<file path="src/rtl/rs_sched_ctrl_if.sv">
// Dispatch, CDB and issue signals of one reservation-station scheduler.
// The o_occ_cnt member exists only when RS_OCC_CNT_EN is defined.
interface rs_sched_ctrl_if #(
  parameter int unsigned ENT_SEL = 2,
  parameter int unsigned TAG_W   = 6
);
  logic               i_flush;
  logic               i_dp_vld;
  logic [1:0]         i_req_num;
  logic [TAG_W-1:0]   i_src1_tag_1;
  logic [TAG_W-1:0]   i_src2_tag_1;
  logic               i_src1_rdy_1;
  logic               i_src2_rdy_1;
  logic [TAG_W-1:0]   i_src1_tag_2;
  logic [TAG_W-1:0]   i_src2_tag_2;
  logic               i_src1_rdy_2;
  logic               i_src2_rdy_2;
  logic               o_allocable;
  logic [ENT_SEL-1:0] o_alloc_ent_1;
  logic [ENT_SEL-1:0] o_alloc_ent_2;
  logic               i_cdb_vld;
  logic [TAG_W-1:0]   i_cdb_tag;
  logic               o_issue_vld;
  logic [ENT_SEL-1:0] o_issue_ent;
  logic               i_issue_rdy;
`ifdef RS_OCC_CNT_EN
  logic [ENT_SEL:0]   o_occ_cnt;
`endif

  modport master (
    output i_flush, i_dp_vld, i_req_num,
    output i_src1_tag_1, i_src2_tag_1, i_src1_rdy_1, i_src2_rdy_1,
    output i_src1_tag_2, i_src2_tag_2, i_src1_rdy_2, i_src2_rdy_2,
    output i_cdb_vld, i_cdb_tag, i_issue_rdy,
`ifdef RS_OCC_CNT_EN
    input  o_occ_cnt,
`endif
    input  o_allocable, o_alloc_ent_1, o_alloc_ent_2, o_issue_vld, o_issue_ent
  );

  modport slave (
    input  i_flush, i_dp_vld, i_req_num,
    input  i_src1_tag_1, i_src2_tag_1, i_src1_rdy_1, i_src2_rdy_1,
    input  i_src1_tag_2, i_src2_tag_2, i_src1_rdy_2, i_src2_rdy_2,
    input  i_cdb_vld, i_cdb_tag, i_issue_rdy,
`ifdef RS_OCC_CNT_EN
    output o_occ_cnt,
`endif
    output o_allocable, o_alloc_ent_1, o_alloc_ent_2, o_issue_vld, o_issue_ent
  );
endinterface

</file>
<file path="src/rtl/rs_sched_ctrl.sv">
// Reservation-station scheduler: 2-wide allocation, CDB wakeup, in-order-by-index issue.
// Define RS_OCC_CNT_EN to add the registered occupancy counter o_occ_cnt.
module rs_sched_ctrl #(
  parameter int unsigned ENT_NUM = 4,
  parameter int unsigned ENT_SEL = 2,
  parameter int unsigned TAG_W   = 6
) (
  input logic            i_clk,
  input logic            i_rst,
  rs_sched_ctrl_if.slave rs
);
  localparam int unsigned CntW = ENT_SEL + 1;

  logic [ENT_NUM-1:0] busy_q;
  logic [ENT_NUM-1:0] src1_rdy_q;
  logic [ENT_NUM-1:0] src2_rdy_q;
  logic [TAG_W-1:0]   src1_tag_q [ENT_NUM];
  logic [TAG_W-1:0]   src2_tag_q [ENT_NUM];

  logic [ENT_SEL-1:0] alloc_ent_1;
  logic [ENT_SEL-1:0] alloc_ent_2;
  logic [ENT_SEL-1:0] issue_ent;
  logic [CntW-1:0]    free_cnt;
  logic               found_1;
  logic               found_2;
  logic [ENT_NUM-1:0] rdy_vec;
  logic               allocable;
  logic               issue_vld;
  logic               dp_fire;
  logic               issue_fire;
  logic               wr_1;
  logic               wr_2;
  logic               rdy1_1, rdy2_1, rdy1_2, rdy2_2;

  always_comb begin
    alloc_ent_1 = '0;
    alloc_ent_2 = '0;
    found_1     = 1'b0;
    found_2     = 1'b0;
    free_cnt    = '0;
    for (int i = 0; i < ENT_NUM; i++) begin
      if (!busy_q[i]) begin
        free_cnt = free_cnt + CntW'(1);
        if (!found_1) begin
          alloc_ent_1 = ENT_SEL'(i);
          found_1     = 1'b1;
        end else if (!found_2) begin
          alloc_ent_2 = ENT_SEL'(i);
          found_2     = 1'b1;
        end
      end
    end
  end

  assign allocable = free_cnt >= CntW'(rs.i_req_num);
  assign dp_fire   = rs.i_dp_vld & allocable & ~rs.i_flush;
  assign wr_1      = dp_fire & (|rs.i_req_num);
  assign wr_2      = dp_fire & rs.i_req_num[1];

  // A source produced on the CDB in the dispatch cycle would otherwise miss its wakeup.
  assign rdy1_1 = rs.i_src1_rdy_1 | (rs.i_cdb_vld & (rs.i_cdb_tag == rs.i_src1_tag_1));
  assign rdy2_1 = rs.i_src2_rdy_1 | (rs.i_cdb_vld & (rs.i_cdb_tag == rs.i_src2_tag_1));
  assign rdy1_2 = rs.i_src1_rdy_2 | (rs.i_cdb_vld & (rs.i_cdb_tag == rs.i_src1_tag_2));
  assign rdy2_2 = rs.i_src2_rdy_2 | (rs.i_cdb_vld & (rs.i_cdb_tag == rs.i_src2_tag_2));

  assign rdy_vec = busy_q & src1_rdy_q & src2_rdy_q;

  always_comb begin
    issue_ent = '0;
    issue_vld = 1'b0;
    for (int i = ENT_NUM - 1; i >= 0; i--) begin
      if (rdy_vec[i]) begin
        issue_ent = ENT_SEL'(i);
        issue_vld = 1'b1;
      end
    end
  end

  assign issue_fire = issue_vld & rs.i_issue_rdy;

  always_ff @(posedge i_clk or posedge i_rst) begin
    if (i_rst) begin
      busy_q     <= '0;
      src1_rdy_q <= '0;
      src2_rdy_q <= '0;
      for (int i = 0; i < ENT_NUM; i++) begin
        src1_tag_q[i] <= '0;
        src2_tag_q[i] <= '0;
      end
    end else if (rs.i_flush) begin
      busy_q     <= '0;
      src1_rdy_q <= '0;
      src2_rdy_q <= '0;
      for (int i = 0; i < ENT_NUM; i++) begin
        src1_tag_q[i] <= '0;
        src2_tag_q[i] <= '0;
      end
    end else begin
      for (int i = 0; i < ENT_NUM; i++) begin
        if (rs.i_cdb_vld && busy_q[i]) begin
          if (src1_tag_q[i] == rs.i_cdb_tag) src1_rdy_q[i] <= 1'b1;
          if (src2_tag_q[i] == rs.i_cdb_tag) src2_rdy_q[i] <= 1'b1;
        end
        if (issue_fire && (issue_ent == ENT_SEL'(i))) busy_q[i] <= 1'b0;
        // Allocated entries are free in busy_q, so they never collide with wakeup or issue.
        if (wr_1 && (alloc_ent_1 == ENT_SEL'(i))) begin
          busy_q[i]     <= 1'b1;
          src1_tag_q[i] <= rs.i_src1_tag_1;
          src2_tag_q[i] <= rs.i_src2_tag_1;
          src1_rdy_q[i] <= rdy1_1;
          src2_rdy_q[i] <= rdy2_1;
        end else if (wr_2 && (alloc_ent_2 == ENT_SEL'(i))) begin
          busy_q[i]     <= 1'b1;
          src1_tag_q[i] <= rs.i_src1_tag_2;
          src2_tag_q[i] <= rs.i_src2_tag_2;
          src1_rdy_q[i] <= rdy1_2;
          src2_rdy_q[i] <= rdy2_2;
        end
      end
    end
  end

`ifdef RS_OCC_CNT_EN
  logic [CntW-1:0] occ_cnt_q;

  always_ff @(posedge i_clk or posedge i_rst) begin
    if (i_rst) begin
      occ_cnt_q <= '0;
    end else if (rs.i_flush) begin
      occ_cnt_q <= '0;
    end else begin
      occ_cnt_q <= occ_cnt_q + (dp_fire ? CntW'(rs.i_req_num) : '0) - CntW'(issue_fire);
    end
  end

  assign rs.o_occ_cnt = occ_cnt_q;
`endif

  assign rs.o_allocable   = allocable;
  assign rs.o_alloc_ent_1 = alloc_ent_1;
  assign rs.o_alloc_ent_2 = alloc_ent_2;
  assign rs.o_issue_vld   = issue_vld;
  assign rs.o_issue_ent   = issue_ent;

endmodule

</file>
<file path="src/flat_wrapper.sv">
// flat-port wrapper written by rule: the top's interface ports become plain ports
module rs_sched_ctrl_flat 
#(
  parameter int unsigned ENT_NUM = 4,
  parameter int unsigned ENT_SEL = 2,
  parameter int unsigned TAG_W   = 6
)
  (i_clk, i_rst, rs_i_flush, rs_i_dp_vld, rs_i_req_num, rs_i_src1_tag_1, rs_i_src2_tag_1, rs_i_src1_rdy_1, rs_i_src2_rdy_1, rs_i_src1_tag_2, rs_i_src2_tag_2, rs_i_src1_rdy_2, rs_i_src2_rdy_2, rs_i_cdb_vld, rs_i_cdb_tag, rs_i_issue_rdy, rs_o_allocable, rs_o_alloc_ent_1, rs_o_alloc_ent_2, rs_o_issue_vld, rs_o_issue_ent);
  rs_sched_ctrl_if #(.ENT_SEL(ENT_SEL), .TAG_W(TAG_W)) rs_i ();
  input logic i_clk;
  input logic i_rst;
  input wire logic [$bits(rs_i.i_flush)-1:0] rs_i_flush;
  input wire logic [$bits(rs_i.i_dp_vld)-1:0] rs_i_dp_vld;
  input wire logic [$bits(rs_i.i_req_num)-1:0] rs_i_req_num;
  input wire logic [$bits(rs_i.i_src1_tag_1)-1:0] rs_i_src1_tag_1;
  input wire logic [$bits(rs_i.i_src2_tag_1)-1:0] rs_i_src2_tag_1;
  input wire logic [$bits(rs_i.i_src1_rdy_1)-1:0] rs_i_src1_rdy_1;
  input wire logic [$bits(rs_i.i_src2_rdy_1)-1:0] rs_i_src2_rdy_1;
  input wire logic [$bits(rs_i.i_src1_tag_2)-1:0] rs_i_src1_tag_2;
  input wire logic [$bits(rs_i.i_src2_tag_2)-1:0] rs_i_src2_tag_2;
  input wire logic [$bits(rs_i.i_src1_rdy_2)-1:0] rs_i_src1_rdy_2;
  input wire logic [$bits(rs_i.i_src2_rdy_2)-1:0] rs_i_src2_rdy_2;
  input wire logic [$bits(rs_i.i_cdb_vld)-1:0] rs_i_cdb_vld;
  input wire logic [$bits(rs_i.i_cdb_tag)-1:0] rs_i_cdb_tag;
  input wire logic [$bits(rs_i.i_issue_rdy)-1:0] rs_i_issue_rdy;
  output wire logic [$bits(rs_i.o_allocable)-1:0] rs_o_allocable;
  output wire logic [$bits(rs_i.o_alloc_ent_1)-1:0] rs_o_alloc_ent_1;
  output wire logic [$bits(rs_i.o_alloc_ent_2)-1:0] rs_o_alloc_ent_2;
  output wire logic [$bits(rs_i.o_issue_vld)-1:0] rs_o_issue_vld;
  output wire logic [$bits(rs_i.o_issue_ent)-1:0] rs_o_issue_ent;
  assign rs_i.i_flush = rs_i_flush;
  assign rs_i.i_dp_vld = rs_i_dp_vld;
  assign rs_i.i_req_num = rs_i_req_num;
  assign rs_i.i_src1_tag_1 = rs_i_src1_tag_1;
  assign rs_i.i_src2_tag_1 = rs_i_src2_tag_1;
  assign rs_i.i_src1_rdy_1 = rs_i_src1_rdy_1;
  assign rs_i.i_src2_rdy_1 = rs_i_src2_rdy_1;
  assign rs_i.i_src1_tag_2 = rs_i_src1_tag_2;
  assign rs_i.i_src2_tag_2 = rs_i_src2_tag_2;
  assign rs_i.i_src1_rdy_2 = rs_i_src1_rdy_2;
  assign rs_i.i_src2_rdy_2 = rs_i_src2_rdy_2;
  assign rs_i.i_cdb_vld = rs_i_cdb_vld;
  assign rs_i.i_cdb_tag = rs_i_cdb_tag;
  assign rs_i.i_issue_rdy = rs_i_issue_rdy;
  assign rs_o_allocable = rs_i.o_allocable;
  assign rs_o_alloc_ent_1 = rs_i.o_alloc_ent_1;
  assign rs_o_alloc_ent_2 = rs_i.o_alloc_ent_2;
  assign rs_o_issue_vld = rs_i.o_issue_vld;
  assign rs_o_issue_ent = rs_i.o_issue_ent;
  rs_sched_ctrl #(.ENT_NUM(ENT_NUM), .ENT_SEL(ENT_SEL), .TAG_W(TAG_W)) u_core (.i_clk(i_clk), .i_rst(i_rst), .rs(rs_i));
endmodule
</file>
<file path="config.mk">
export PLATFORM = ihp-sg13g2
export DESIGN_NAME = rs_sched_ctrl_flat
export DESIGN_NICKNAME = d
export VERILOG_FILES = /design/src/rtl/rs_sched_ctrl_if.sv /design/src/rtl/rs_sched_ctrl.sv /design/src/flat_wrapper.sv
export SDC_FILE = /design/constraint.sdc
export NUM_CORES = 1
export LEC_CHECK = 0
export BUFFER_PORTS_ARGS = -buffer_cell sg13g2_buf_2
export CORE_UTILIZATION = 39
export CTS_BUF_LIST = sg13g2_buf_4
export DETAILED_ROUTE_END_ITERATION = 10
export GPL_TIMING_DRIVEN = 1
export PLACE_DENSITY = 0.61
export SYNTH_ARGS = -nofsm -noshare
export SYNTH_HDL_FRONTEND = slang
export SYNTH_SLANG_ARGS = --single-unit
</file>
<file path="constraint.sdc">
create_clock -name i_clk -period 1.8 [get_ports i_clk]
set_input_delay 0.09 -clock i_clk [delete_from_list [all_inputs] [get_ports i_clk]]
set_output_delay 0.09 -clock i_clk [all_outputs]
set_load 0.05 [all_outputs]
</file>
Word-level counts from Yosys, hierarchy flattened
Cells that the tools add are included.
W data, S select, Z words.
{"block": "op_classes", "eq_ne": 21, "bitwise": 16, "n_mux": 98, "magnitude_cmp": 1, "n_addsub": 3, "n_reduce_logical": 48}
{"cell": "$mux W6", "count": 16}
{"cell": "$eq A6 B6 Y1", "count": 12}
{"cell": "$reduce_bool A4 Y1", "count": 16}
{"cell": "$mux W1", "count": 58}
{"cell": "$mux W24", "count": 2}
{"cell": "$mux W2", "count": 16}
{"cell": "$logic_and A1 B1 Y1", "count": 16}
{"cell": "$reduce_and A2 Y1", "count": 8}
{"cell": "$eq A2 B2 Y1 const B", "count": 6}
{"cell": "$mux W4", "count": 3}
{"cell": "$reduce_bool A3 Y1", "count": 4}
{"cell": "$and A1 B1 Y1", "count": 9}
{"cell": "$mux W3", "count": 3}
{"cell": "$and A4 B4 Y4", "count": 2}
{"cell": "$add A3 B1 Y3 const B", "count": 2}
{"cell": "$eq A2 B1 Y1 const B", "count": 3}
{"cell": "$logic_not A2 Y1", "count": 3}
{"cell": "$or A1 B1 Y1", "count": 4}
{"cell": "$ge A3 B2 Y1", "count": 1}
{"cell": "$add A1 B1 Y2 const B", "count": 1}
{"cell": "$reduce_or A2 Y1", "count": 1}
{"cell": "$not A1 Y1", "count": 1}
{"block": "word_totals", "regBits": 60}

Logic depth before layout (Yosys ltp)
Gate-level depths: netlist of run 1.
{"block": "logic_depth", "word_depth": 15, "ltp_mapped": 10}

Worst setup path before layout of run 1
No wires, ideal clock.
{"block": "synth_path", "path_kind": "reg-to-reg", "startpoint": "reg u_core.busy_q[3]", "endpoint": "reg u_core.src1_tag_q[0] (netlist bit)", "setup_ps": 122, "synth_period_minus_slack_ps": 1370, "path_buffers": 4, "path_stages_with_launch": 10, "arrival_time_ps": 1248, "setup_slack_ps": 430, "cell_sequence": "dfrbpq_1 buf_2 a21o_1 a221oi_1 buf_2 and4_1 buf_8 buf_8 mux2_1 mux2_1"}
{"block": "synth_via", "elab_chain_cells": 8, "elab_cells_between_ends": 15}
{"item": "start, declared", "line": "rs_sched_ctrl.sv:14", "text": "logic [ENT_NUM-1:0] busy_q;"}
{"item": "start signal, assigned", "line": "rs_sched_ctrl.sv:83", "text": "busy_q <= '0;"}
{"item": "start signal, assigned", "line": "rs_sched_ctrl.sv:91", "text": "busy_q <= '0;"}
{"item": "start signal, assigned by index", "line": "rs_sched_ctrl.sv:104", "text": "if (issue_fire && (issue_ent == ENT_SEL'(i))) busy_q[i] <= 1'b0;"}
{"item": "$mux W3", "line": "rs_sched_ctrl.sv:42", "text": "if (!busy_q[i]) begin"}
{"item": "$ge A3 B2 Y1", "line": "rs_sched_ctrl.sv:55", "text": "assign allocable = free_cnt >= CntW'(rs.i_req_num);"}
{"item": "$and A1 B1 Y1 (2 in a row)", "line": "rs_sched_ctrl.sv:56", "text": "assign dp_fire = rs.i_dp_vld & allocable & ~rs.i_flush;"}
{"item": "$and A1 B1 Y1", "line": "rs_sched_ctrl.sv:57", "text": "assign wr_1 = dp_fire & (|rs.i_req_num);"}
{"item": "$logic_and A1 B1 Y1", "line": "rs_sched_ctrl.sv:106", "text": "if (wr_1 && (alloc_ent_1 == ENT_SEL'(i))) begin"}
{"item": "$mux W6", "line": "rs_sched_ctrl.sv:106"}
{"item": "$mux W24", "line": "rs_sched_ctrl.sv:90", "text": "end else if (rs.i_flush) begin"}
{"item": "end signal, assigned by index", "line": "rs_sched_ctrl.sv:108", "text": "src1_tag_q[i] <= rs.i_src1_tag_1;"}
{"item": "end signal, assigned by index", "line": "rs_sched_ctrl.sv:114", "text": "src1_tag_q[i] <= rs.i_src1_tag_2;"}
{"item": "end, declared", "line": "rs_sched_ctrl.sv:17", "text": "logic [TAG_W-1:0] src1_tag_q [ENT_NUM];"}
Parallel ways exist; a longest one is shown, timed or not.
A chain may end at the register's enable or synchronous reset.

Final worst setup path of run 1
{"block": "layout_path", "startpoint": "reg u_core.busy_q[3]", "endpoint": "reg u_core.src2_tag_q[21] (netlist bit)"}
{"block": "layout_via", "elab_chain_cells": 8, "elab_cells_between_ends": 15}
{"item": "$mux W3", "line": "rs_sched_ctrl.sv:42"}
{"item": "$ge A3 B2 Y1", "line": "rs_sched_ctrl.sv:55"}
{"item": "$and A1 B1 Y1 (2 in a row)", "line": "rs_sched_ctrl.sv:56"}
{"item": "$and A1 B1 Y1", "line": "rs_sched_ctrl.sv:57"}
{"item": "$logic_and A1 B1 Y1", "line": "rs_sched_ctrl.sv:106"}
{"item": "$mux W6", "line": "rs_sched_ctrl.sv:106"}
{"item": "$mux W24", "line": "rs_sched_ctrl.sv:90"}
{"item": "end signal, assigned by index", "line": "rs_sched_ctrl.sv:109", "text": "src2_tag_q[i] <= rs.i_src2_tag_1;"}
{"item": "end signal, assigned by index", "line": "rs_sched_ctrl.sv:115", "text": "src2_tag_q[i] <= rs.i_src2_tag_2;"}
{"item": "end, declared", "line": "rs_sched_ctrl.sv:18", "text": "logic [TAG_W-1:0] src2_tag_q [ENT_NUM];"}
Parallel ways exist; a longest one is shown, timed or not.

==> results of run 1 <==
flip-flops by register name, summed over array words and instances, names as in the netlist:
| register | cells |
|---|---|
| u_core.src1_tag_q | 24 |
| u_core.busy_q | 4 |
| u_core.src2_rdy_q | 4 |
| u_core.src2_tag_q | 24 |
| u_core.src1_rdy_q | 4 |
final cells by class:
type / instances / share of cell area
multi-input combinational: 354 / 0.522
sequential: 60 / 0.343
timing repair buffer: 95 / 0.0983
clock buffer: 17 / 0.0288
inverter: 8 / 0.00530
clock inverter: 4 / 0.00254
worst max-delay path by stage:
stage                      from                    end  cells past startpoint
2_1_floorplan  u_core.busy_q[3]   u_core.src1_tag_q[0]                      9
3_3_place_gp   u_core.busy_q[3]   u_core.src1_rdy_q[2]                      9
3_5_place_dp   u_core.busy_q[3]  u_core.src2_tag_q[18]                      9
4_1_cts        u_core.busy_q[3]  u_core.src2_tag_q[18]                      9
5_1_grt        u_core.busy_q[3]  u_core.src2_tag_q[21]                      9
6_report       u_core.busy_q[3]  u_core.src2_tag_q[21]                      9
cells in the final DEF (no fill, tap or decap), types with 13 or more instances in the layout:
cell | Yosys | final
buf_1 | 14 | 35
xor2_1 | 49 | 49
mux2_1 | 84 | 84
dfrbpq_1 | 60 | 60
nand2_1 | 16 | 16
a21oi_1 | 19 | 19
and2_1 | 17 | 17
xnor2_1 | 25 | 25
nor2b_1 | 39 | 39
nor2_1 | 13 | 13
buf_2 | 13 | 57
buf_4 | 3 | 17
power by group:
| group | internal, mW | switching (mW) |
|---|---|---|
| registers | 1.89 | 0.0324 |
| logic | 0.216 | 0.252 |
| clock network | 0.349 | 0.341 |
| total | 2.45 | 0.625 |
timing repair:
item / CTS / global route
hold endpoints to repair: 0 / 0
setup buffers: 0 / 0
hold buffers: 0 / 0
endpoints found under the setup margin: 0 / 12
resized for setup: 0 / 1
stage by stage:
stage | utilization | hold WS [ns] | power (mW)
after global placement | 0.420 | 0.326 | 2.40
after global routing | 0.434 | 0.0207 | 3.18
after floorplan | - | 0.221 | 2.26
after CTS | 0.434 | 0.0357 | 3.08
final | 0.434 | 0.0421 | 3.08
after detailed placement | 0.420 | 0.331 | 2.40
worst reg2reg max path, stage delays in order (launching register included):
cell      delay, ns
dfrbpq_1       0.24
o21ai_1        0.15
a21oi_1        0.10
a221oi_1       0.21
buf_2          0.17
nand4_1        0.11
buf_1          0.14
buf_2          0.16
mux2_1         0.16
and2_1         0.09
layer usage:
layer | global-route usage | up-vias | wire length [um]
Metal3 | 0.120 | 83 | 7460
Metal5 | 0 | - | 0
Metal2 | 0.192 | 1644 | 8900
Metal1 | - | 1779 | -
Metal4 | 0.00420 | 0 | 800
Yosys cell counts:
| library cell | instances |
|---|---|
| a21o_1 | 3 |
| a21oi_1 | 19 |
| a221oi_1 | 4 |
| a22oi_1 | 2 |
| and2_1 | 17 |
| and3_1 | 2 |
| and4_1 | 5 |
| buf_1 | 14 |
| buf_2 | 13 |
| buf_4 | 3 |
| buf_8 | 5 |
| dfrbpq_1 | 60 |
| inv_1 | 7 |
| inv_2 | 1 |
| mux2_1 | 84 |
| nand2_1 | 16 |
| nand2_2 | 2 |
| nand2b_1 | 4 |
| nand3_1 | 12 |
| nand3b_1 | 1 |
| nand4_1 | 11 |
| nor2_1 | 13 |
| nor2_2 | 1 |
| nor2b_1 | 39 |
| nor3_1 | 11 |
| nor3_2 | 1 |
| nor4_1 | 12 |
| o21ai_1 | 11 |
| or2_1 | 6 |
| or3_1 | 2 |
| or4_1 | 2 |
| xnor2_1 | 25 |
| xor2_1 | 49 |
cell families after synthesis:
group	synth area share
compound gates	0.0498
xor+xnor	0.137
flops	0.375
simple gates	0.189
mux	0.194
buf+inv	0.0544
==> impl_metrics.py, run 1 <==
metrics = {
    "status": {
        "status": "finished with violations",
        "violations": "fanout limit",
    },
    "cts": {
        "path_clk_slew_ns": 0.04,
        "clkSinkCount": 60,
        "cts-root-buf": "buf_4",
        "clock_latency_ns": 0.28,
        "numCtsBuffers": 17,
        "htreeDepth": 4,
        "cts_tree": "built",
        "clock_path_buffers": 2,
    },
    "sta": {
        "finalSetupTns_ns": 0,
        "hold_viol": 0,
        "fin_crit_sh": 0.906,
        "min_period_ns": 1.63,
        "drv_fanout": 1,
        "slew-limit-headroom": 0.862,
        "setup_viol": 0,
        "finalClockSkew_ns": 0.00850,
        "rsz0062_at_grt": "no",
        "finalMaxSlewViolations": 0,
        "fmax_mhz": 613,
        "fin_ws_ns": 0.170,
        "worstMarginPinSlew_ns": 0.345,
    },
    "setup_path": {
        "cp_num_buf_inv": 3,
        "crit_type": "reg2reg",
        "crit-reg2reg-launch": "u_core.busy_q[3]",
        "crit_family": "buffers and inverters",
        "crit_arrival_ns": 1.79,
        "r2r_end": "u_core.src2_tag_q[21]",
        "end_kind": "flop",
        "reg2reg_setup_slack_ns": 0.17,
        "cp_cell_sequence": "o21ai_1, a21oi_1, a221oi_1, buf_2, nand4_1, buf_1, buf_2, mux2_1, and2_1",
        "cp_slowest_cell": "dfrbpq_1",
        "worst_ep_required_time_ns": 1.96,
        "start_kind": "flop",
        "ff2ff_path_depth": 9,
        "crit_path_frequent_cell": "buf_2",
        "cp_slowest_stage_delay_ns": 0.24,
        "path_max_fanout": 8,
    },
    "final_layout": {
        "final.fill_count": 1209,
        "fin_area_um2": 8570,
        "layout.nets": 578,
        "layout-drive-gt1-share": 0.152,
        "num_antenna_cells": 0,
        "syn2layout_area_growth_pct": 9.31,
        "fin_cells": 538,
        "multiInputGateArea_um2": 4470,
        "seq_area_um2": 2940,
    },
    "power": {
        "max-vdd-ir-drop_uv": 5010,
        "power_density_nw_per_um2": 359,
        "power.leakage_nw": 736,
    },
    "detailed_routing": {
        "dr.first_iter.drc_count": 213,
        "dr.pass1.iters": 4,
        "wl_um": 17200,
        "ant_nets": 0,
        "vias": 3506,
        "wl_per_cell_um": 31.9,
        "vias_per_cell": 6.52,
        "drc": 0,
    },
    "yosys": {
        "netlist_instances": 457,
        "syn_area_per_cell_um2": 17.1,
        "yosysSeqAreaShare": 0.375,
        "synth_top_area_cell": "dfrbpq_1",
        "yosys.area.top_type_share": 0.375,
        "ys_warn_count": 1,
        "syn_nets": 499,
        "synth_area_leaders": "dfrbpq_1, mux2_1, xor2_1, xnor2_1, nor2b_1",
        "ys_ff_latch": 60,
        "synth_area_um2": 7840,
        "synth_cell_types": 33,
    },
    "die": {
        "fp.dieW_um": 177,
        "die_h_um": 177,
        "dieArea_um2": 31200,
        "taps": 0,
        "coreArea_um2": 19700,
        "initial_utilization": 0.397,
        "io_pins": 50,
        "num_rows": 37,
    },
    "min_path": {
        "hold_end": "u_core.src2_tag_q[11]",
        "hold_path_depth": 2,
        "hp-class": "in2reg",
        "min-delay-start": "rs_i_src2_tag_1[5]",
    },
    "global_routing": {
        "grt_pass1_wl_um": 26600,
        "grt_usage": 0.0772,
        "grt_max_degree": 17,
        "grt-ovfl-total": 0,
        "grt_pass1_vias": 3771,
        "grt_antenna_before_repair": 0,
    },
    "placed_design": {
        "placed_area_um2": 8300,
        "pre_cts_slack_ns": 0.170,
        "placedCellCount": 517,
        "dp_hpwl_um": 13600,
        "place.gp.congestion": 0.490,
        "io_buffers": 49,
    },
    "job": {
        "maxCapViolCount": 0,
    },
}
Power figures use the tool's default switching activity.
==> inputs of run 2 (changes only) <==
Settings changed: CTS_BUF_LIST sg13g2_buf_4 to unset.
==> impl_metrics.py, run 2 (synthesis results as in run 1) <==
metrics = {
    "status": {
        "status": "finished with violations",
        "violations": "fanout limit",
    },
    "detailed_routing": {
        "ant_nets": 0,
        "wl_per_cell_um": 32.5,
        "dr.pass1.iters": 4,
        "vias": 3505,
        "dr.first_iter.drc_count": 233,
        "drc": 0,
        "vias_per_cell": 6.51,
        "wl_um": 17500,
    },
    "setup_path": {
        "path_max_fanout": 8,
        "crit_family": "compound AO/OA/AOI/OAI gates",
        "end_kind": "flop",
        "crit_arrival_ns": 1.83,
        "cp_num_cells": 9,
        "cp_slowest_cell": "dfrbpq_1",
        "crit_path_frequent_cell": "buf_2",
        "cp_slowest_stage_delay_ns": 0.24,
        "worst_ep_required_time_ns": 1.98,
        "cp_cell_sequence": "o21ai_1, a21oi_1, a221oi_1, buf_2, nand4_1, buf_1, buf_2, mux2_1, and2_1",
        "reg2reg_setup_slack_ns": 0.15,
        "crit_type": "reg2reg",
        "start_kind": "flop",
        "ff2ff_path_depth": 9,
        "cp_num_buf_inv": 3,
    },
    "global_routing": {
        "grt-ovfl-total": 0,
        "grt_pass1_wl_um": 27100,
        "grt_pass1_vias": 3771,
        "grt_usage": 0.0786,
        "grt_antenna_before_repair": 0,
        "grt_max_degree": 17,
    },
    "final_layout": {
        "final.fill_count": 1169,
        "fin_area_um2": 9070,
        "largest_registers": "u_core.src1_tag_q: 24 flops, u_core.src2_tag_q: 24 flops",
        "fin_cells": 538,
        "layout.nets": 578,
        "num_antenna_cells": 0,
        "final_cell_mix": "mux2_1, dfrbpq_1, buf_2",
        "syn2layout_area_growth_pct": 15.7,
        "seq_area_um2": 2940,
        "multiInputGateArea_um2": 4470,
        "fin_util": 0.459,
        "layout-drive-gt1-share": 0.152,
        "final_common_cell": "mux2_1",
    },
    "cts": {
        "path_clk_slew_ns": 0.03,
        "numCtsBuffers": 17,
        "cts_setup_buffers": 0,
        "post_cts_resized": 0,
        "htreeDepth": 4,
        "clock_latency_ns": 0.29,
        "cts_tree": "built",
        "clock_path_buffers": 2,
        "cts-root-buf": "buf_8",
        "ctsHoldBuffers": 0,
        "clkSinkCount": 60,
    },
    "job": {
        "maxCapViolCount": 0,
    },
    "sta": {
        "fin_crit_sh": 0.918,
        "hold_viol": 0,
        "finalMaxSlewViolations": 0,
        "rsz0062_at_grt": "no",
        "min_period_ns": 1.65,
        "fmax_mhz": 605,
        "finalSetupTns_ns": 0,
        "finalClockSkew_ns": 0.00315,
        "worstMarginPinSlew_ns": 0.392,
        "slew-limit-headroom": 0.844,
        "setup_viol": 0,
        "drv_fanout": 1,
    },
    "die": {
        "initial_utilization": 0.397,
        "taps": 0,
        "num_rows": 37,
        "fp.dieW_um": 177,
        "dieArea_um2": 31200,
        "die_h_um": 177,
        "coreArea_um2": 19700,
        "io_pins": 50,
    },
    "placed_design": {
        "place.gp.congestion": 0.490,
        "placedCellCount": 517,
        "io_buffers": 49,
        "dp_hpwl_um": 13600,
        "placed_area_um2": 8300,
    },
    "power": {
        "pwr-share-clk": 0.436,
        "power.switching_mw": 0.806,
        "power.leakage_nw": 722,
        "pwr-share-seq": 0.453,
        "p_sw_frac": 0.190,
        "p_int_mw": 3.44,
        "max-vdd-ir-drop_uv": 3780,
        "comb_power_share": 0.111,
        "power_density_nw_per_um2": 469,
    },
    "min_path": {
        "hp-class": "in2reg",
        "hold_path_depth": 2,
    },
}
-- run 2: changes by cell type in the layout (fill, tap and decap cells not counted) --
cell,change
buf_16,+16
buf_8,+1
buf_4,-17
-- run 2: per-stage QoR --
step | setup WS [ns] | power (mW) | hold slack, ns
floorplan | 0.430 | 2.26 | 0.221
global placement | 0.168 | 2.40 | 0.326
detailed placement | 0.170 | 2.40 | 0.331
CTS | 0.142 | 4.26 | 0.0284
global route | 0 | 4.37 | 0.0175
finish | 0.147 | 4.25 | 0.0362
-- run 2: final timing paths --
check                                   endpoint                 start
min in group asynchronous   u_core.src1_tag_q[6]                 i_rst
setup / recovery           u_core.src1_tag_q[23]      u_core.busy_q[3]
hold reg to reg             u_core.src2_rdy_q[1]  u_core.src2_rdy_q[1]
setup reg to reg           u_core.src1_tag_q[23]      u_core.busy_q[3]
hold / removal              u_core.src1_tag_q[8]    rs_i_src1_tag_1[2]
max in group asynchronous       u_core.busy_q[2]                 i_rst
-- run 2: layer usage --
metal	global-route usage	routed length (um)
Metal5	0	0
Metal3	0.121	7520
Metal2	0.202	9480
Metal4	0	490
-- run 2: layout make-up --
class                           count  area share
Inverter                            8     0.00500
Clock buffer                       17      0.0826
Sequential cell                    60       0.324
Timing Repair Buffer               95      0.0928
Clock inverter                      4     0.00240
Multi-Input combinational cell    354       0.493
-- run 2: power by group through the flow --
stage	combinational, mW	sequential (mW)	clock [mW]
2_1_floorplan	0.331	1.93	0
3_3_place_gp	0.461	1.94	0
3_5_place_dp	0.464	1.94	0
4_1_cts	0.468	1.93	1.87
5_1_grt	0.511	1.93	1.93
6_report	0.470	1.93	1.85
-- run 2: worst register-to-register path: cells and delay by family (launching register included) --
kind | cells | stage delay, ns
mux | 1 | 0.17
flops | 1 | 0.24
compound gates | 3 | 0.47
simple gates | 2 | 0.19
buf+inv | 3 | 0.46
==> inputs of run 3 (changes only) <==
Settings changed: CORE_ASPECT_RATIO set to 1.5.
==> impl_metrics.py, run 3 (synthesis results as in run 1) <==
metrics = {
    "status": {
        "status": "finished with violations",
        "violations": "fanout limit",
    },
    "final_layout": {
        "syn2layout_area_growth_pct": 16.2,
        "fin_cells": 546,
        "final_cell_mix": "mux2_1, dfrbpq_1, buf_2",
        "layout.nets": 586,
        "largest_registers": "u_core.src1_tag_q: 24 flops, u_core.src2_tag_q: 24 flops",
        "multiInputGateArea_um2": 4470,
        "num_antenna_cells": 0,
        "seq_area_um2": 2940,
        "fin_util": 0.465,
        "final.fill_count": 1188,
        "final_common_cell": "mux2_1",
        "layout-drive-gt1-share": 0.145,
    },
    "setup_path": {
        "crit_arrival_ns": 1.78,
        "crit_path_frequent_cell": "mux2_1",
        "worst_ep_required_time_ns": 1.97,
        "cp_cell_sequence": "buf_2, nand2_1, a21oi_1, nor2_2, and4_1, buf_1, mux2_1, mux2_1",
        "cp_num_buf_inv": 2,
        "start_kind": "flop",
        "crit_family": "simple AND/OR/NAND/NOR gates",
        "crit_type": "reg2reg",
        "end_kind": "flop",
        "cp_slowest_stage_delay_ns": 0.23,
        "cp_slowest_cell": "dfrbpq_1",
        "path_max_fanout": 8,
    },
    "cts": {
        "clock_path_buffers": 2,
        "post_cts_resized": 0,
        "clkSinkCount": 60,
        "path_clk_slew_ns": 0.03,
        "cts_tree": "built",
        "htreeDepth": 4,
        "clock_latency_ns": 0.29,
        "cts-root-buf": "buf_8",
        "numCtsBuffers": 17,
    },
    "power": {
        "pwr-share-clk": 0.433,
        "p_sw_frac": 0.186,
        "power.leakage_nw": 709,
        "power.switching_mw": 0.789,
        "max-vdd-ir-drop_uv": 2910,
        "power_density_nw_per_um2": 465,
        "power.total_mw": 4.23,
        "comb_power_share": 0.111,
        "pwr-share-seq": 0.455,
        "p_int_mw": 3.45,
    },
    "global_routing": {
        "grt-ovfl-total": 0,
        "grt_max_degree": 17,
        "grt_pass1_wl_um": 27000,
        "grt_pass1_vias": 3708,
        "grt_usage": 0.0800,
        "grt_antenna_before_repair": 0,
    },
    "die": {
        "initial_utilization": 0.400,
        "taps": 0,
        "coreArea_um2": 19600,
        "io_pins": 50,
        "num_rows": 45,
        "die_h_um": 209,
        "dieArea_um2": 31400,
        "fp.dieW_um": 151,
    },
    "sta": {
        "fmax_mhz": 623,
        "min_period_ns": 1.60,
        "drv_fanout": 1,
        "finalClockSkew_ns": 0.00546,
        "finalMaxSlewViolations": 0,
        "finalSetupTns_ns": 0,
        "slew-limit-headroom": 0.882,
        "worstMarginPinSlew_ns": 0.295,
        "setup_viol": 0,
        "rsz0062_at_grt": "no",
        "hold_viol": 0,
        "fin_crit_sh": 0.891,
        "fin_ws_ns": 0.195,
    },
    "detailed_routing": {
        "top_layer": "Metal4",
        "wl_metal3_um": 7170,
        "vias": 3567,
        "wl_per_cell_um": 32.3,
        "wl_metal2_um": 9480,
        "dr.first_iter.drc_count": 202,
        "ant_nets": 0,
        "wl_um": 17700,
        "dr.pass1.iters": 4,
        "wl_metal4_um": 995,
        "vias_per_cell": 6.53,
        "drc": 0,
    },
    "min_path": {
        "hp-class": "in2reg",
    },
    "placed_design": {
        "io_buffers": 49,
        "pre_cts_slack_ns": 0.121,
        "placedCellCount": 522,
        "place.gp.congestion": 0.481,
        "dp_hpwl_um": 14100,
    },
    "job": {
        "maxCapViolCount": 0,
    },
}
run 3: changes by cell type in the layout (fill, tap and decap cells not counted):
cell | before | now
buf_8 | 4 | 1
dlygate4sd3_1 | 0 | 1
buf_2 | 57 | 54
buf_1 | 35 | 45
buf_4 | 0 | 3
run 3: power groups by stage:
stage               clock network (mW)  logic, mW  registers, mW
floorplan                            0      0.331           1.93
global placement                     0      0.458           1.94
detailed placement                   0      0.465           1.94
CTS                               1.86      0.468           1.93
global route                      1.92      0.511           1.93
finish                            1.84      0.472           1.93
run 3: metal layers:
layer,vias to the layer above,GRT usage
Metal1,1802,-
Metal2,1646,0.212
Metal3,119,0.115
Metal4,0,0.00288
Metal5,-,0
run 3: worst paths after layout:
check / start / end / slack (ns) / cells after the start
hold / removal: rs_i_src1_tag_1[0] / u_core.src1_tag_q[6] / 0.04 / 2
hold reg to reg: u_core.src2_rdy_q[0] / u_core.src2_rdy_q[0] / 0.38 / 2
setup / recovery: u_core.busy_q[0] / u_core.src1_tag_q[3] / 0.20 / 8
setup reg to reg: u_core.busy_q[0] / u_core.src1_tag_q[3] / 0.20 / 8
max in group asynchronous: i_rst / u_core.src2_tag_q[7] / 1.12 / 4
min in group asynchronous: i_rst / u_core.src1_tag_q[12] / 0.18 / 2
run 3: per-stage QoR:
step | hold slack, ns | instance area (um^2)
4_1_cts | 0.0274 | 9080
3_5_place_dp | 0.284 | 8290
6_report | 0.0414 | 9100
3_3_place_gp | 0.281 | 8290
2_1_floorplan | 0.221 | 7840
5_1_grt | 0.0252 | 9100
run 3: area by class of cell:
cell class,instances,share of cell area
clock buffers,17,0.0823
clock inverters,4,0.00239
inverters,8,0.00498
multi-input cells,354,0.491
flip-flops and latches,60,0.323
repair buffers,103,0.0963
run 3: repair_timing:
action | CTS | global route
setup endpoints to repair | 0 | 22
hold buffers | 1 | 0
endpoints found under the hold margin | 1 | 0
setup buffers | 0 | 2
